## config.mk

```make
export PLATFORM = asap7
export DESIGN_NAME = npn_canon_flat
export DESIGN_NICKNAME = d
export VERILOG_FILES = /design/src/rtl/npn_pkg.sv /design/src/rtl/npn_canon_if.sv /design/src/rtl/npn_apply.sv /design/src/rtl/npn_canon.sv /design/src/flat_wrapper.sv
export SDC_FILE = /design/constraint.sdc
export NUM_CORES = 1
export LEC_CHECK = 0
export BUFFER_PORTS_ARGS = -buffer_cell BUFx2_ASAP7_75t_R
export CORE_AREA = 1 1 15.2 15.4
export CORNER = TC
export DETAILED_ROUTE_END_ITERATION = 10
export DIE_AREA = 0 0 16.2 16.4
export GPL_ROUTABILITY_DRIVEN = 1
export GPL_TIMING_DRIVEN = 0
export PLACE_DENSITY = 0.89
export RECOVER_POWER = 100
export SLEW_MARGIN = 20
export SYNTH_ARGS = -nofsm -noshare
export SYNTH_HDL_FRONTEND = slang
export SYNTH_HIERARCHICAL = 1
export SYNTH_MINIMUM_KEEP_SIZE = 0
export SYNTH_SLANG_ARGS = --single-unit
```

## constraint.sdc

```tcl
# times in ps, capacitances in fF
create_clock -name clk -period 722 [get_ports clk]
set_input_delay 72.2 -clock clk [delete_from_list [all_inputs] [get_ports clk]]
set_output_delay 72.2 -clock clk [all_outputs]
set_load 0.5 [all_outputs]
```

## src/rtl/npn_pkg.sv

```systemverilog
// Shared constants, FSM states and permutation table for the
// 4-input NPN canonicalizer.
package npn_pkg;

    localparam int N_PERM = 24;
    localparam int N_NEG  = 16;

    typedef enum logic [1:0] {
        IDLE,
        SCAN,
        DONE
    } state_t;

    // Entry [2i+1:2i] holds p(i); rows in lexicographic order of (p0,p1,p2,p3)
    localparam logic [7:0] PERM_LUT [N_PERM] = '{
        {2'd3, 2'd2, 2'd1, 2'd0},
        {2'd2, 2'd3, 2'd1, 2'd0},
        {2'd3, 2'd1, 2'd2, 2'd0},
        {2'd1, 2'd3, 2'd2, 2'd0},
        {2'd2, 2'd1, 2'd3, 2'd0},
        {2'd1, 2'd2, 2'd3, 2'd0},
        {2'd3, 2'd2, 2'd0, 2'd1},
        {2'd2, 2'd3, 2'd0, 2'd1},
        {2'd3, 2'd0, 2'd2, 2'd1},
        {2'd0, 2'd3, 2'd2, 2'd1},
        {2'd2, 2'd0, 2'd3, 2'd1},
        {2'd0, 2'd2, 2'd3, 2'd1},
        {2'd3, 2'd1, 2'd0, 2'd2},
        {2'd1, 2'd3, 2'd0, 2'd2},
        {2'd3, 2'd0, 2'd1, 2'd2},
        {2'd0, 2'd3, 2'd1, 2'd2},
        {2'd1, 2'd0, 2'd3, 2'd2},
        {2'd0, 2'd1, 2'd3, 2'd2},
        {2'd2, 2'd1, 2'd0, 2'd3},
        {2'd1, 2'd2, 2'd0, 2'd3},
        {2'd2, 2'd0, 2'd1, 2'd3},
        {2'd0, 2'd2, 2'd1, 2'd3},
        {2'd1, 2'd0, 2'd2, 2'd3},
        {2'd0, 2'd1, 2'd2, 2'd3}
    };

endpackage

```

## src/rtl/npn_canon_if.sv

```systemverilog
// Input and result handshake bundle for npn_canon.
interface npn_canon_if;

    logic        in_valid;
    logic        in_ready;
    logic [15:0] in_tt;
    logic        out_valid;
    logic        out_ready;
    logic [15:0] out_tt;
    logic [4:0]  out_perm;
    logic [3:0]  out_neg;
    logic        out_onot;

    modport master (
        output in_valid, in_tt, out_ready,
        input  in_ready, out_valid, out_tt,
        input  out_perm, out_neg, out_onot
    );

    modport slave (
        input  in_valid, in_tt, out_ready,
        output in_ready, out_valid, out_tt,
        output out_perm, out_neg, out_onot
    );

endinterface

```

## src/rtl/npn_apply.sv

```systemverilog
// Combinational input permute/negate of a 4-input truth table:
// t[k] = tt[z], z_i = k_{p(i)} ^ n_i.
module npn_apply
    import npn_pkg::*;
(
    input  logic [15:0] i_tt,
    input  logic [4:0]  i_perm,
    input  logic [3:0]  i_neg,
    output logic [15:0] o_t
);

    logic [7:0] w_p;

    assign w_p = (i_perm < 5'(N_PERM)) ? PERM_LUT[i_perm] : PERM_LUT[0];

    always_comb begin
        logic [3:0] w_kv;
        logic [3:0] w_z;
        o_t  = '0;
        w_kv = '0;
        w_z  = '0;
        for (int k = 0; k < 16; k++) begin
            w_kv = 4'(k);
            for (int i = 0; i < 4; i++) begin
                w_z[i] = w_kv[w_p[2*i +: 2]] ^ i_neg[i];
            end
            o_t[k] = i_tt[w_z];
        end
    end

endmodule

```

## src/rtl/npn_canon.sv

```systemverilog
// Sequential NPN canonicalizer: scans 24 permutations x 16 negation
// masks, one per cycle, keeping the smallest output-normalized table.
module npn_canon
    import npn_pkg::*;
(
    input  logic        clk,
    input  logic        rst,
    npn_canon_if.slave  bus
);

    state_t      r_state;
    logic [15:0] r_f;
    logic [4:0]  r_perm;
    logic [3:0]  r_neg;
    logic        r_fin;
    logic [15:0] r_best;
    logic [4:0]  r_bperm;
    logic [3:0]  r_bneg;
    logic        r_bo;
    logic        r_in_ready;
    logic        r_out_valid;
    logic [15:0] r_out_tt;
    logic [4:0]  r_out_perm;
    logic [3:0]  r_out_neg;
    logic        r_out_onot;

    logic [15:0] w_t;
    logic [15:0] w_c;
    logic        w_o;
    logic        w_better;

    npn_apply u_apply (
        .i_tt   (r_f),
        .i_perm (r_perm),
        .i_neg  (r_neg),
        .o_t    (w_t)
    );

    // ~t < t exactly when the MSB of t is set
    assign w_o      = w_t[15];
    assign w_c      = w_o ? ~w_t : w_t;
    assign w_better = (w_c < r_best);

    always_ff @(posedge clk) begin
        if (rst) begin
            r_state     <= IDLE;
            r_f         <= '0;
            r_perm      <= '0;
            r_neg       <= '0;
            r_fin       <= 1'b0;
            r_best      <= 16'hFFFF;
            r_bperm     <= '0;
            r_bneg      <= '0;
            r_bo        <= 1'b0;
            r_in_ready  <= 1'b1;
            r_out_valid <= 1'b0;
            r_out_tt    <= '0;
            r_out_perm  <= '0;
            r_out_neg   <= '0;
            r_out_onot  <= 1'b0;
        end else begin
            unique case (r_state)
                IDLE: begin
                    if (bus.in_valid) begin
                        r_f        <= bus.in_tt;
                        r_best     <= 16'hFFFF;
                        r_bperm    <= '0;
                        r_bneg     <= '0;
                        r_bo       <= 1'b0;
                        r_perm     <= '0;
                        r_neg      <= '0;
                        r_fin      <= 1'b0;
                        r_in_ready <= 1'b0;
                        r_state    <= SCAN;
                    end
                end
                SCAN: begin
                    if (r_fin) begin
                        r_out_valid <= 1'b1;
                        r_out_tt    <= r_best;
                        r_out_perm  <= r_bperm;
                        r_out_neg   <= r_bneg;
                        r_out_onot  <= r_bo;
                        r_state     <= DONE;
                    end else begin
                        if (w_better) begin
                            r_best  <= w_c;
                            r_bperm <= r_perm;
                            r_bneg  <= r_neg;
                            r_bo    <= w_o;
                        end
                        if (r_neg != 4'(N_NEG - 1)) begin
                            r_neg <= r_neg + 4'd1;
                        end else if (r_perm != 5'(N_PERM - 1)) begin
                            r_neg  <= '0;
                            r_perm <= r_perm + 5'd1;
                        end else begin
                            r_fin <= 1'b1;
                        end
                    end
                end
                DONE: begin
                    if (bus.out_ready) begin
                        r_out_valid <= 1'b0;
                        r_in_ready  <= 1'b1;
                        r_state     <= IDLE;
                    end
                end
                default: r_state <= IDLE;
            endcase
        end
    end

    assign bus.in_ready  = r_in_ready;
    assign bus.out_valid = r_out_valid;
    assign bus.out_tt    = r_out_tt;
    assign bus.out_perm  = r_out_perm;
    assign bus.out_neg   = r_out_neg;
    assign bus.out_onot  = r_out_onot;

endmodule
```

## src/flat_wrapper.sv

```systemverilog
// flat-port wrapper written by rule: the top's interface ports become plain ports
module npn_canon_flat import npn_pkg::*;
  (clk, rst, bus_in_valid, bus_in_tt, bus_out_ready, bus_in_ready, bus_out_valid, bus_out_tt, bus_out_perm, bus_out_neg, bus_out_onot);
  npn_canon_if bus_i ();
  input  logic clk;
  input  logic rst;
  input wire logic [$bits(bus_i.in_valid)-1:0] bus_in_valid;
  input wire logic [$bits(bus_i.in_tt)-1:0] bus_in_tt;
  input wire logic [$bits(bus_i.out_ready)-1:0] bus_out_ready;
  output wire logic [$bits(bus_i.in_ready)-1:0] bus_in_ready;
  output wire logic [$bits(bus_i.out_valid)-1:0] bus_out_valid;
  output wire logic [$bits(bus_i.out_tt)-1:0] bus_out_tt;
  output wire logic [$bits(bus_i.out_perm)-1:0] bus_out_perm;
  output wire logic [$bits(bus_i.out_neg)-1:0] bus_out_neg;
  output wire logic [$bits(bus_i.out_onot)-1:0] bus_out_onot;
  assign bus_i.in_valid = bus_in_valid;
  assign bus_i.in_tt = bus_in_tt;
  assign bus_i.out_ready = bus_out_ready;
  assign bus_in_ready = bus_i.in_ready;
  assign bus_out_valid = bus_i.out_valid;
  assign bus_out_tt = bus_i.out_tt;
  assign bus_out_perm = bus_i.out_perm;
  assign bus_out_neg = bus_i.out_neg;
  assign bus_out_onot = bus_i.out_onot;
  npn_canon u_core (.clk(clk), .rst(rst), .bus(bus_i));
endmodule
```

* Yosys cells after proc, flatten, opt, wreduce, memory -nomap -nowiden
Memory sizes are Yosys's and may differ from the RTL's. Cells that the tools add are included. W data, S select, Z words.
Cells by class: $lt $le $gt $ge 23, add/sub/neg operators 2, equal/unequal tests 12, bitwise gates (word level) 66, reduce and logical (&&, ||, !) cells 13, muxes and demuxes 201
Operators with widths (count):
- $bmux W1 S2 | 64
- $mux W1 | 89
- $lt A4 B5 Y1 const B | 16
- $bmux W1 S4 | 16
- $mux W16 | 4
- $xor A1 B1 Y1 | 64
- $pmux W16 S2 | 1
- $mux W5 | 6
- $mux W4 | 6
- $mux W8 | 3
- $pmux W5 S2 | 2
- $lt A16 B16 Y1 | 1
- $not A16 Y16 | 1
- $pmux W4 S2 | 2
- $lt A2 B3 Y1 const B | 4
- $reduce_and A3 Y1 | 3
- $ne A2 B2 Y1 const B | 4
- $pmux W1 S2 | 4
- $reduce_and A4 Y1 | 2
- $ge A6 B6 Y1 const B | 1
- $mux W2 | 3
- $ne A2 B1 Y1 const B | 3
- $not A5 Y6 | 1
- $pmux W2 S3 | 1
- 12 further kinds | 16
Storage, ports and cells: output and inout port bits 28, logic and storage cells 333, register bits 82, memories kept 1, memory bits (read-only) 256
Memory list:
- (no name shown) | depth 32, width 8, rd ports 1, clocked after Yosys merged registers in 0, write ports 0, line npn_apply.sv:14 | assign w_p = (i_perm < 5'(N_PERM)) ? PERM_LUT[i_perm] : PERM_LUT[0];

* Longest topological paths before layout
Gate-level depths: netlist of the first run.
word-level depth 16, depth in mapped cells 21

* Modules after synthesis
Netlist of the first run, hierarchy kept.
By module, submodules not included:
- npn_canon | cells an instance 502, instances 1, area each 63.088 sq um
- npn_apply | cells an instance 608, instances 1, area each 60.463 sq um

* Worst setup path before layout of the first run
No wires, ideal clock.
kind reg2reg, start point register u_core.r_perm[2], end point register u_core.r_bneg[0], path buffers 3, setup slack 55.5 ps, setup time 20.0 ps, data arrival time 646.5 ps, period minus slack after synthesis 666.5 ps, stages on the path, launching flop included 21, required time 702.0 ps, cells stage by stage DFFHQNx1 INVx1 BUFx6f XOR2x2 AND3x2 OR3x1 XNOR2x1 BUFx6f AND2x4 OA211x2 OR5x1 OA211x2 XOR2x2 AO22x1 OR2x2 OR2x2 OA222x2 OAI21x1 BUFx2 OA21x2 AO21x1
Between the ends: cells in the longest elaborated chain, start to end 15, elaborated cells between the ends (all ways) 235, classes of those cells order compare: 2; eq/ne: 1; mux: 164; bitwise: 66; reduce/logical: 1; memory: 1
Ends and longest elaborated chain:
- start: declaration | line npn_canon.sv:13 | logic [4:0] r_perm;
- start signal: assignment | line npn_canon.sv:96 | r_perm <= r_perm + 5'd1;
- $not A5 Y6 (implied by the code) | line npn_apply.sv:14
- $mem_v2 Z32 W8
- $mux W8 (implied by the code) (2 in series) | line npn_apply.sv:14
- $mux W8 (*) | line npn_apply.sv:14
- $bmux W1 S2 | line npn_apply.sv:25 | w_z[i] = w_kv[w_p[2*i +: 2]] ^ i_neg[i];
- $mux W1 (implied by the code) | line npn_apply.sv:25
- $xor A1 B1 Y1 | line npn_apply.sv:25
- $bmux W1 S4 (*) | line npn_apply.sv:27 | o_t[k] = i_tt[w_z];
- $mux W1 (implied by the code) (*) | line npn_apply.sv:27
- via u_core.w_t[12] | line npn_canon.sv:27 | logic [15:0] w_t;
- $not A16 Y16 | line npn_canon.sv:41 | assign w_c = w_o ? ~w_t : w_t;
- $mux W16 (*) | line npn_canon.sv:41
- $lt A16 B16 Y1 (*) | line npn_canon.sv:42 | assign w_better = (w_c < r_best);
- $ne A2 B1 Y1 (no line) (*)
- $reduce_and A4 Y1 (no line) (*)
- end signal: assignment | line npn_canon.sv:89 | r_bneg <= r_neg;
- end: declaration | line npn_canon.sv:18 | logic [3:0] r_bneg;
Mark *: on every way through the listed nets, which the timed path passes. The rest lies on a longest branch. The select of a mux whose other input is x is not followed. A chain may end at the register's enable or synchronous reset.

* Worst setup path in the final report of the first run
start point register u_core.r_neg[2], end point register u_core.r_bperm[4]
Between the ends: cells in the longest elaborated chain, start to end 8, elaborated cells between the ends (all ways) 53, classes of those cells order compare: 1; eq/ne: 1; mux: 33; bitwise: 17; reduce/logical: 1
Ends and longest elaborated chain:
- start: declaration | line npn_canon.sv:14 | logic [3:0] r_neg;
- start signal: assignment | line npn_canon.sv:93 | r_neg <= r_neg + 4'd1;
- $xor A1 B1 Y1 (*) | line npn_apply.sv:25
- $bmux W1 S4 (*) | line npn_apply.sv:27
- $mux W1 (implied by the code) (*) | line npn_apply.sv:27
- via u_core.w_t[12] | line npn_canon.sv:27
- $not A16 Y16 | line npn_canon.sv:41
- $mux W16 (*) | line npn_canon.sv:41
- $lt A16 B16 Y1 (*) | line npn_canon.sv:42
- $ne A2 B1 Y1 (no line) (*)
- $reduce_and A4 Y1 (no line) (*)
- end signal: assignment | line npn_canon.sv:88 | r_bperm <= r_perm;
- end: declaration | line npn_canon.sv:17 | logic [4:0] r_bperm;
Marked as above.

==> impl_metrics.csv, run 1 <==
group,metric,value,unit
outcome,outcome,"completed",
die,initial_core_util,61.03,%
final_layout,postLayoutCoreUtil,65.59,%
die,coreArea,202.5,sq um
routing,drt_first_pass_iters,4,
worst_setup_path,critPathMaxStageDelay,65,ps
timing,drv_slew,0,
worst_setup_path,cp.arrival,760,ps
worst_setup_path,cp.required,777,ps
logic_synthesis,netlist_instances,1110,
routing,vias_per_cell,8.388,
worst_setup_path,cp-end-kind,"flop",
place,place_hpwl,2244,um
timing,period_share,97.70,%
timing,worst_pin_slew,92.76,ps
logic_synthesis,ys.warnings.count,34,
final_layout,final-seq-area,23.91,sq um
power_and_ir_drop,p_total,0.0004474,W
final_layout,fill_cells,1054,
logic_synthesis,synth_seq_area_share,19.35,%
logic_synthesis,ys_ff_latch,82,
routing,wl,3028,um
clocking,postCtsHoldBufs,0,
worst_setup_path,critPathKind,"reg -> reg",
die,fp.dieArea,265.7,sq um
power_and_ir_drop,vdd_drop_max,1.152,mV
final_layout,drive_gt1_share,42.81,%
timing,final-setup-viol-count,0,
power_and_ir_drop,p_leak,134.8,nW
worst_setup_path,cp-start-kind,"flop",
routing,wl_per_cell,2.364,um
die,die-width,16.20,um
place,gp_congestion,0.6274,
place,dpl.cell_count,1262,
clocking,cts_tree,"done",
worst_hold_path,hold_path_class,"in -> reg",
grt,grt_max_degree,16,
timing,rsz0062_at_grt,"no",
clocking,cts.sinks,82,
routing,antenna_left,0,
timing,hold_viol_final,0,
clocking,clk_path_buf_depth,2,
final_layout,synthToLayoutAreaGrowth,7.482,%
worst_setup_path,reg2reg_setup_slack,17,ps
worst_setup_path,crit_buf_inv,4,
routing,vias,10750,
grt,grt_pass1_wl,4624,um
timing,relSlewSlack,71.01,%
worst_setup_path,cp_max_fo,10,
logic_synthesis,synth_async_sr_flop_share,0,%
worst_setup_path,cp_slowest_cell,"DFFHQNx1",
grt,grt_pass1_vias,9170,
final_layout,insertedDiodeCount,0,
clocking,root_buffer,"BUFx4",
die,rows,53,
worst_setup_path,worstPathCellList,"INVx1 > BUFx2 > INVx1 > AND2x2 > AO21x1 > OR3x1 > OA211x2 > OR5x1 > OA211x2 > XOR2x2 > AO22x1 > OR2x2 > OR2x2 > OA222x2 > OAI21x1 > BUFx2 > OA21x2 > AO21x1",
logic_synthesis,synth-main-ff-cell,"DFFHQNx1",
power_and_ir_drop,cellPowerDensity,3369,nW/um^2
logic_synthesis,synthesis.area,123.6,sq um
logic_synthesis,synth_nets,1130,
timing,fin_skew,5.802,ps
grt,grt_overflow_total,0,
logic_synthesis,yosysUniqueCellTypes,43,
grt,track_usage,13.46,%
clocking,clk_pin_slew,29,ps
clocking,cts_made_buffers,9,
routing,first_iter_violations,420,
routing,drc,0,
final_layout,nets,1190,
flow_run,drv_cap,0,
timing,post-route-min-period,705.4,ps
worst_setup_path,crit_family,"compound AO/OA/AOI/OAI gates",
clocking,clk_latency,68,ps
logic_synthesis,syn_avg_cell_area,0.1113,sq um
place,port_buffers,46,
final_layout,multi_input_area,87.87,sq um
die,ioPinCount,48,
final_layout,finalNonFillerCells,1281,
die,die_y,16.40,um
timing,fmax,1.418,GHz
clocking,h-tree-depth,3,
==> power breakdown <==
part,switching (W),leakage (nW),internal [W]
registers,0.00000446,18.1,0.000143
clock network,0.0000541,3.14,0.0000550
logic,0.0000990,114,0.0000919
==> cells in the mapped netlist, types with 2 or more instances <==
| cell type | count | area (sq um) |
|---|---|---|
| AOI21x1 | 17 | 1.983 |
| AO22x1 | 3 | 0.3937 |
| AO21x1 | 104 | 9.098 |
| NAND3x1 | 6 | 0.9623 |
| OR5x1 | 3 | 0.3499 |
| AO32x1 | 4 | 0.4666 |
| AND2x2 | 76 | 6.648 |
| OR2x2 | 5 | 0.4374 |
| BUFx3 | 10 | 0.8748 |
| OA21x2 | 50 | 5.103 |
| OR3x1 | 74 | 6.474 |
| AOI22x1 | 2 | 0.2916 |
| NAND2x1 | 86 | 7.523 |
| OA222x2 | 2 | 0.3499 |
| OR4x1 | 31 | 3.164 |
| DFFHQNx1 | 82 | 23.91 |
| NOR2x1 | 40 | 3.499 |
| AND2x4 | 2 | 0.2916 |
| INVx1 | 103 | 4.505 |
| AO221x1 | 12 | 1.750 |
| AND4x1 | 10 | 1.021 |
| MAJx2 | 3 | 0.3937 |
| OA211x2 | 133 | 15.51 |
| BUFx2 | 79 | 5.759 |
| XOR2x2 | 16 | 2.566 |
| OAI22x1 | 2 | 0.2916 |
| OA31x2 | 4 | 0.8748 |
| XNOR2x2 | 32 | 5.132 |
| OAI21x1 | 20 | 2.333 |
| NOR3x1 | 6 | 0.9623 |
| BUFx6f | 4 | 0.5832 |
| OA22x2 | 5 | 0.7290 |
| AO31x2 | 3 | 0.6998 |
| AO33x2 | 2 | 0.2916 |
| AOI211x1 | 7 | 1.225 |
| AND3x1 | 60 | 5.249 |
| XNOR2x1 | 6 | 1.050 |
==> area by class of cell <==
cell class / instances / share of cell area [%]
plain buffers: 94 / 5.534
clock buffers: 12 / 1.405
clock inverters: 4 / 0.3294
inverters: 104 / 3.502
multi-input cells: 830 / 66.17
flip-flops and latches: 82 / 18.01
well taps: 106 / 2.328
repair buffers: 49 / 2.723
==> kinds of logic after synthesis <==
kind of cell	Yosys count	synth area share (%)
AOI/OAI and AO/OA	372	33.81
xor gates and xnor gates	54	7.080
adders and majority gates	3	0.3186
buffers and inverters	198	9.629
DFF	82	19.35
and+or+nand+nor	401	29.81
==> layout by cell type, fill, tap and decap left out, drive strengths merged, types with 4 or more instances in the layout <==
cell type	count
OAI21	20
NAND2	86
AND3	61
AO221	12
XOR2	16
AO21	104
XNOR2	38
OR4	31
AND2	78
OR3	74
OA22	5
AOI211	7
NAND3	6
NOR3	6
AOI21	17
BUF	155
OA21	50
DFFHQN	82
OR2	5
OA211	133
AND4	10
AO32	4
INV	108
OA31	4
NOR2	41
==> tightest hold or removal path, cell delays in order <==
cell     delay, ps
BUFx2           16
OR3x1           18
AOI21x1          9
==> through the flow <==
stage | setup slack (ps) | area, sq um | TNS (ps) | hold slack [ps]
after floorplan | 55.45 | 123.6 | 0 | 69.96
after global placement | -7.174 | 130.0 | -86.42 | 71.47
after detailed placement | -11.45 | 130.0 | -161.8 | 72.07
after CTS | 8.338 | 132.6 | 0 | 29.26
after global routing | 3.506 | 132.8 | 0 | 27.79
final | 16.63 | 132.8 | 0 | 30.97
==> routing by layer <==
layer | GRT usage [%] | wire length, um | share of wire, % | vias up
M5 | 3.118 | 95 | 3.1 | 4
M2 | 29.94 | 995 | 33 | 5642
M7 | 0 | 0 | 0 | -
M4 | 3.204 | 406 | 13 | 104
M3 | 28.74 | 1526 | 50 | 930
M1 | - | - | - | 4065
M6 | 0 | 3 | 0.099 | 0
==> worst paths after layout <==
path,start,end,cells after the start
worst max-delay path,u_core/r_neg[2],u_core/r_bperm[4],18
worst min-delay path,bus_out_ready,u_core/r_state[1],3
worst max register to register,u_core/r_neg[2],u_core/r_bperm[4],18
worst min register to register,u_core/bus.in_ready,u_core/bus.in_ready,2
==> sequential cells by signal, indices dropped and copies added, names as in the netlist, 2 cells and up <==
| signal | count |
|---|---|
| u_core/bus.out_neg | 4 |
| u_core/bus.out_perm | 5 |
| u_core/bus.out_tt | 16 |
| u_core/r_best | 16 |
| u_core/r_bneg | 4 |
| u_core/r_bperm | 5 |
| u_core/r_f | 16 |
| u_core/r_neg | 4 |
| u_core/r_perm | 5 |
| u_core/r_state | 2 |
==> repair_timing <==
item,in CTS,in global routing
setup buffers,1,2
gates resized for setup,4,5
pin swaps,1,0
setup endpoints to repair,18,25
endpoints found under the hold margin,0,0
No activity file was read; power rests on OpenSTA's default activity.
==> run 2, diff against run 1 <==
- CTS_BUF_LIST: default -> BUFx16f_ASAP7_75t_R
==> run 2 against run 1 <==
Net effect:
- hold slack gained 23 ps
- sequential power is essentially flat
- via count grew 1.1%
- first-iteration DRC count shrank 1.7%
- clock power grew 59%
- clock skew is essentially flat
==> impl_metrics.csv, run 2 (synthesis gave the netlist of run 1 again) <==
group,metric,value,unit
die,ioPinCount,48,
routing,antenna_left,0,
clocking,cts_tree,"done",
routing,wl_m4,409,um
clocking,clk_latency,51,ps
power_and_ir_drop,p_int,0.0003454,W
routing,drt_first_pass_iters,4,
final_layout,drive_gt1_share,42.76,%
timing,fin_skew,5.821,ps
power_and_ir_drop,p_total,0.0005140,W
timing,post-route-min-period,705.9,ps
worst_setup_path,cp-end-kind,"flop",
timing,whs,53.56,ps
routing,drc,0,
routing,route.m3.wl,1566,um
place,place_hpwl,2244,um
routing,vias,10870,
grt,grt_pass1_vias,9231,
die,fp.dieArea,265.7,sq um
timing,worst_pin_slew,94.31,ps
timing,hold_viol_final,0,
worst_setup_path,critPathKind,"reg -> reg",
power_and_ir_drop,cellPowerDensity,3820,nW/um^2
die,die_y,16.40,um
die,coreArea,202.5,sq um
clocking,postCtsHoldBufs,0,
clocking,clk_pin_slew,12,ps
clocking,h-tree-depth,3,
flow_run,drv_cap,0,
outcome,outcome,"completed",
routing,wl,3069,um
final_layout,nets,1189,
worst_setup_path,cp_max_fo,10,
power_and_ir_drop,power_frac_clock,33.6,%
worst_setup_path,cp-start-kind,"flop",
routing,first_iter_violations,413,
die,rows,53,
die,die-width,16.20,um
power_and_ir_drop,vdd_drop_max,1.784,mV
worst_setup_path,cp.required,767,ps
grt,track_usage,13.65,%
place,placed_area,130.0,sq um
grt,grt_max_degree,16,
routing,vias_per_cell,8.488,
power_and_ir_drop,seq_power_share,29.1,%
final_layout,insertedDiodeCount,0,
timing,rsz0062_at_grt,"no",
power_and_ir_drop,p_leak,137.9,nW
clocking,root_buffer,"BUFx16f",
clocking,cts.sinks,82,
place,gp_congestion,0.6274,
worst_hold_path,hold_path_class,"in -> reg",
final_layout,synthToLayoutAreaGrowth,8.921,%
routing,wl_m2,1005,um
place,port_buffers,46,
grt,grt_pass1_wl,4687,um
final_layout,finalInstanceArea,134.6,sq um
die,initial_core_util,61.03,%
power_and_ir_drop,pwr-share-comb,37.3,%
clocking,cts_made_buffers,9,
final_layout,layout.cells.most_common,"OA211x2",
final_layout,postLayoutCoreUtil,66.47,%
grt,grt_overflow_total,0,
power_and_ir_drop,power.switching,0.0001685,W
routing,wl_per_cell,2.398,um
timing,final-setup-viol-count,0,
timing,fin_setup_tns,0,ps
clocking,clk_path_buf_depth,2,
final_layout,final_cell_mix,"OA211x2, BUFx2, AO21x1, INVx1, NAND2x1",
timing,period_share,97.77,%
timing,fmax,1.417,GHz
timing,relSlewSlack,70.53,%
timing,drv_slew,0,
power_and_ir_drop,swShare,32.78,%
worst_setup_path,cp.arrival,751,ps
==> run 2: cell type report <==
type	instances	area [sq um]
buffer	94	7.377
clock buffer	11	3.528
clock inverter	5	0.4811
fill	1036	67.88
inverter	104	4.651
multi-input combinational	830	88.00
sequential	82	23.91
tap	106	3.091
timing repair buffer	48	3.528
==> run 2: path summary, 6_finish.rpt <==
path / from / end / slack, ps / depth (start not counted)
hold reg to reg: u_core/bus.in_ready / u_core/bus.in_ready / 72 / 2
setup reg to reg: u_core/r_perm[4] / u_core/r_best[0] / 16 / 18
setup / recovery: u_core/r_perm[4] / u_core/r_best[0] / 16 / 18
hold / removal: bus_out_ready / u_core/r_state[1] / 54 / 3
==> run 2: per-stage QoR <==
| step | std cells | worst slack (ps) |
|---|---|---|
| global placement | 1262 | -7.174 |
| finish | 1280 | 16.07 |
| detailed placement | 1262 | -11.45 |
| floorplan | 1110 | 55.45 |
| global route | 1280 | 2.077 |
| CTS | 1279 | 6.078 |
==> run 2: worst max-delay path: stages (launching register included) <==
cell	delay [ps]
DFFHQNx1	64
INVx3	23
INVx1	24
BUFx2	39
AND3x1	45
OR3x1	42
NAND2x1	36
OA211x2	51
OR5x1	46
OA211x2	40
XOR2x2	31
AO22x1	32
OR2x2	27
OR2x2	23
OA222x2	39
OAI21x1	34
NOR2x2	32
BUFx3	35
OA21x2	27
==> run 2: power by group through the flow <==
stage | Sequential (W) | Clock (W) | Combinational (W)
floorplan | 0.000152 | 0 | 0.000163
global placement | 0.000153 | 0 | 0.000185
detailed placement | 0.000153 | 0 | 0.000186
CTS | 0.000150 | 0.000172 | 0.000188
global route | 0.000150 | 0.000177 | 0.000197
finish | 0.000150 | 0.000173 | 0.000192
==> run 2: layer usage <==
layer | vias up | GRT usage [%] | part of all wire [%]
M7 | - | 0 | 0
M6 | 0 | 0 | 0.033
M5 | 2 | 2.917 | 2.8
M4 | 103 | 3.071 | 13
M3 | 945 | 29.38 | 51
M2 | 5751 | 30.46 | 33
M1 | 4064 | - | -
==> run 2: what timing repair did <==
item                                    CTS  global route
setup buffers                             1             1
hold endpoints to repair                  0             0
endpoints found under the setup margin   18            25
resized for setup                         4             7
pin swaps                                 1             0
==> run 3, diff against run 2 <==
- BUFFER_PORTS_ARGS: -buffer_cell BUFx2_ASAP7_75t_R -> -buffer_cell BUFx4_ASAP7_75t_R
==> run 3 against run 2 <==
Net effect:
- power is 1.7% higher
- final area grew 1.3%
- sequential share of layout area shrank 0.22 points
- global-route usage increased by 0.077 points
- critical path depth up 2
- clock skew down 0.56 ps
- hold slack better by 4.8 ps
- die area unchanged
- sequential cell count stayed put
- first-iteration DRC count shrank 18%
- setup slack worse by 0.86 ps
- combinational power about the same
- critical endpoint is now u_core/r_best[12]
- largest cell class unchanged
- largest power group unchanged
==> impl_metrics.csv, run 3 (synthesis gave the netlist of run 1 again) <==
group,metric,value,unit
timing,rsz0062_at_grt,"no",
place,placed_area,131.3,sq um
final_layout,finalInstanceArea,136.3,sq um
worst_setup_path,crit_family,"simple AND/OR/NAND/NOR gates",
die,rows,53,
routing,wl_m2,988,um
routing,route.m3.wl,1571,um
outcome,outcome,"completed",
clocking,root_buffer,"BUFx16f",
die,ioPinCount,48,
clocking,clk_path_buf_depth,2,
routing,vias,10760,
final_layout,final_cell_mix,"OA211x2, AO21x1, INVx1, NAND2x1, DFFHQNx1",
worst_hold_path,min_path_cells,3,
timing,fin_skew,5.262,ps
timing,period_share,97.89,%
die,initial_core_util,61.03,%
worst_setup_path,cp_max_fo,10,
die,die-width,16.20,um
clocking,clk_pin_slew,12,ps
clocking,postCtsHoldBufs,0,
worst_setup_path,r2r_cells,20,
timing,whs,58.35,ps
power_and_ir_drop,p_leak,141.6,nW
worst_hold_path,min_from,"bus_out_ready",
timing,relSlewSlack,71.08,%
place,gp_congestion,0.6290,
clocking,cts_made_buffers,9,
worst_setup_path,reg2reg_setup_slack,15,ps
clocking,cts_tree,"done",
die,die_y,16.40,um
routing,wl_m4,439,um
worst_setup_path,cp-end-kind,"flop",
timing,fmax,1.415,GHz
worst_setup_path,worstPathCellList,"INVx2 > BUFx6f > XOR2x2 > AND3x2 > OR3x1 > XNOR2x1 > BUFx6f > AND2x4 > OA211x2 > OR5x1 > OA211x2 > XOR2x2 > AO22x1 > OR2x2 > OR2x2 > OA222x2 > OAI21x1 > NOR2x2 > BUFx3 > OA21x2",
worst_hold_path,hold_path_class,"in -> reg",
place,port_buffers,46,
power_and_ir_drop,vdd_drop_max,1.755,mV
timing,final-setup-viol-count,0,
die,coreArea,202.5,sq um
routing,wl_per_cell,2.396,um
final_layout,synthToLayoutAreaGrowth,10.29,%
worst_setup_path,cp.arrival,750,ps
worst_setup_path,reg2reg_to,"u_core/r_best[12]",
clocking,cts.sinks,82,
final_layout,nets,1188,
power_and_ir_drop,p_total,0.0005228,W
timing,worst_pin_slew,92.54,ps
worst_setup_path,critPathMaxStageDelay,66,ps
routing,vias_per_cell,8.414,
routing,antenna_left,0,
worst_setup_path,critPathKind,"reg -> reg",
timing,post-route-min-period,706.8,ps
grt,grt_overflow_total,0,
power_and_ir_drop,cellPowerDensity,3836,nW/um^2
routing,drt_first_pass_iters,7,
routing,drc,0,
worst_setup_path,cp-start-kind,"flop",
final_layout,insertedDiodeCount,0,
worst_setup_path,crit_buf_inv,4,
worst_hold_path,hold_end,"u_core/r_state[1]",
place,place_hpwl,2251,um
worst_setup_path,cp_slowest_cell,"DFFHQNx1",
worst_setup_path,rr_startpoint,"u_core/r_perm[2]",
final_layout,postLayoutCoreUtil,67.31,%
clocking,clk_latency,50,ps
timing,fin_setup_tns,0,ps
timing,hold_viol_final,0,
grt,grt_max_degree,16,
clocking,h-tree-depth,3,
worst_setup_path,cp.required,765,ps
final_layout,layout.cells.most_common,"OA211x2",
die,fp.dieArea,265.7,sq um
flow_run,drv_cap,0,
final_layout,drive_gt1_share,42.63,%
routing,wl,3065,um
timing,drv_slew,0,
grt,track_usage,13.72,%
grt,grt_pass1_wl,4741,um
grt,grt_pass1_vias,9417,
routing,first_iter_violations,339,
## run 3: layer usage
layer	track usage [%]	part of all wire [%]
M2	30.75	32
M3	30.04	51
M4	3.071	14
M5	2.125	2.0
M6	0	0.098
M7	0	0
## run 3: worst max path at each step
stage	startpoint	to	slack (ps)	cells past startpoint
after floorplan	u_core/r_perm[2]	u_core/r_bneg[0]	55	20
after global placement	u_core/r_perm[4]	u_core/r_best[0]	-5	19
after detailed placement	u_core/r_perm[4]	u_core/r_best[14]	-12	19
after CTS	u_core/r_perm[2]	u_core/r_best[14]	12	21
after global routing	u_core/r_perm[2]	u_core/r_best[0]	0.9	21
final	u_core/r_perm[2]	u_core/r_best[12]	15	20
## run 3: final cells by class
type / count / area [sq um]
Clock inverter: 4 / 0.6124
Sequential cell: 82 / 23.91
Inverter: 104 / 4.636
Tap cell: 106 / 3.091
Multi-Input combinational cell: 830 / 88.00
Fill cell: 983 / 66.19
Clock buffer: 12 / 3.849
Buffer: 94 / 7.377
Timing Repair Buffer: 47 / 4.782
## run 3: worst register-to-register path: stages (launching register included)
cell,delay (ps)
DFFHQNx1,66
INVx2,25
BUFx6f,26
XOR2x2,33
AND3x2,24
OR3x1,40
XNOR2x1,41
BUFx6f,32
AND2x4,22
OA211x2,30
OR5x1,43
OA211x2,40
XOR2x2,31
AO22x1,33
OR2x2,26
OR2x2,23
OA222x2,39
OAI21x1,33
NOR2x2,32
BUFx3,36
OA21x2,28
## run 3: per-stage QoR
| stage | setup WS, ps | instances |
|---|---|---|
| floorplan | 55.45 | 1110 |
| global placement | -5.455 | 1262 |
| detailed placement | -11.66 | 1262 |
| global route | 0.8807 | 1279 |
| CTS | 11.97 | 1279 |
| finish | 15.21 | 1279 |
## run 3: power by group
part	internal, W	switching [W]
Clock	0.000117	0.0000636
Sequential	0.000145	0.00000456
Combinational	0.0000932	0.0000991
## run 3: repair_timing
item / in CTS / in global routing
setup endpoints to repair: 21 / 25
gates cloned: 0 / 0
setup buffers: 1 / 0
pin swaps: 1 / 0
gates resized for setup: 4 / 6
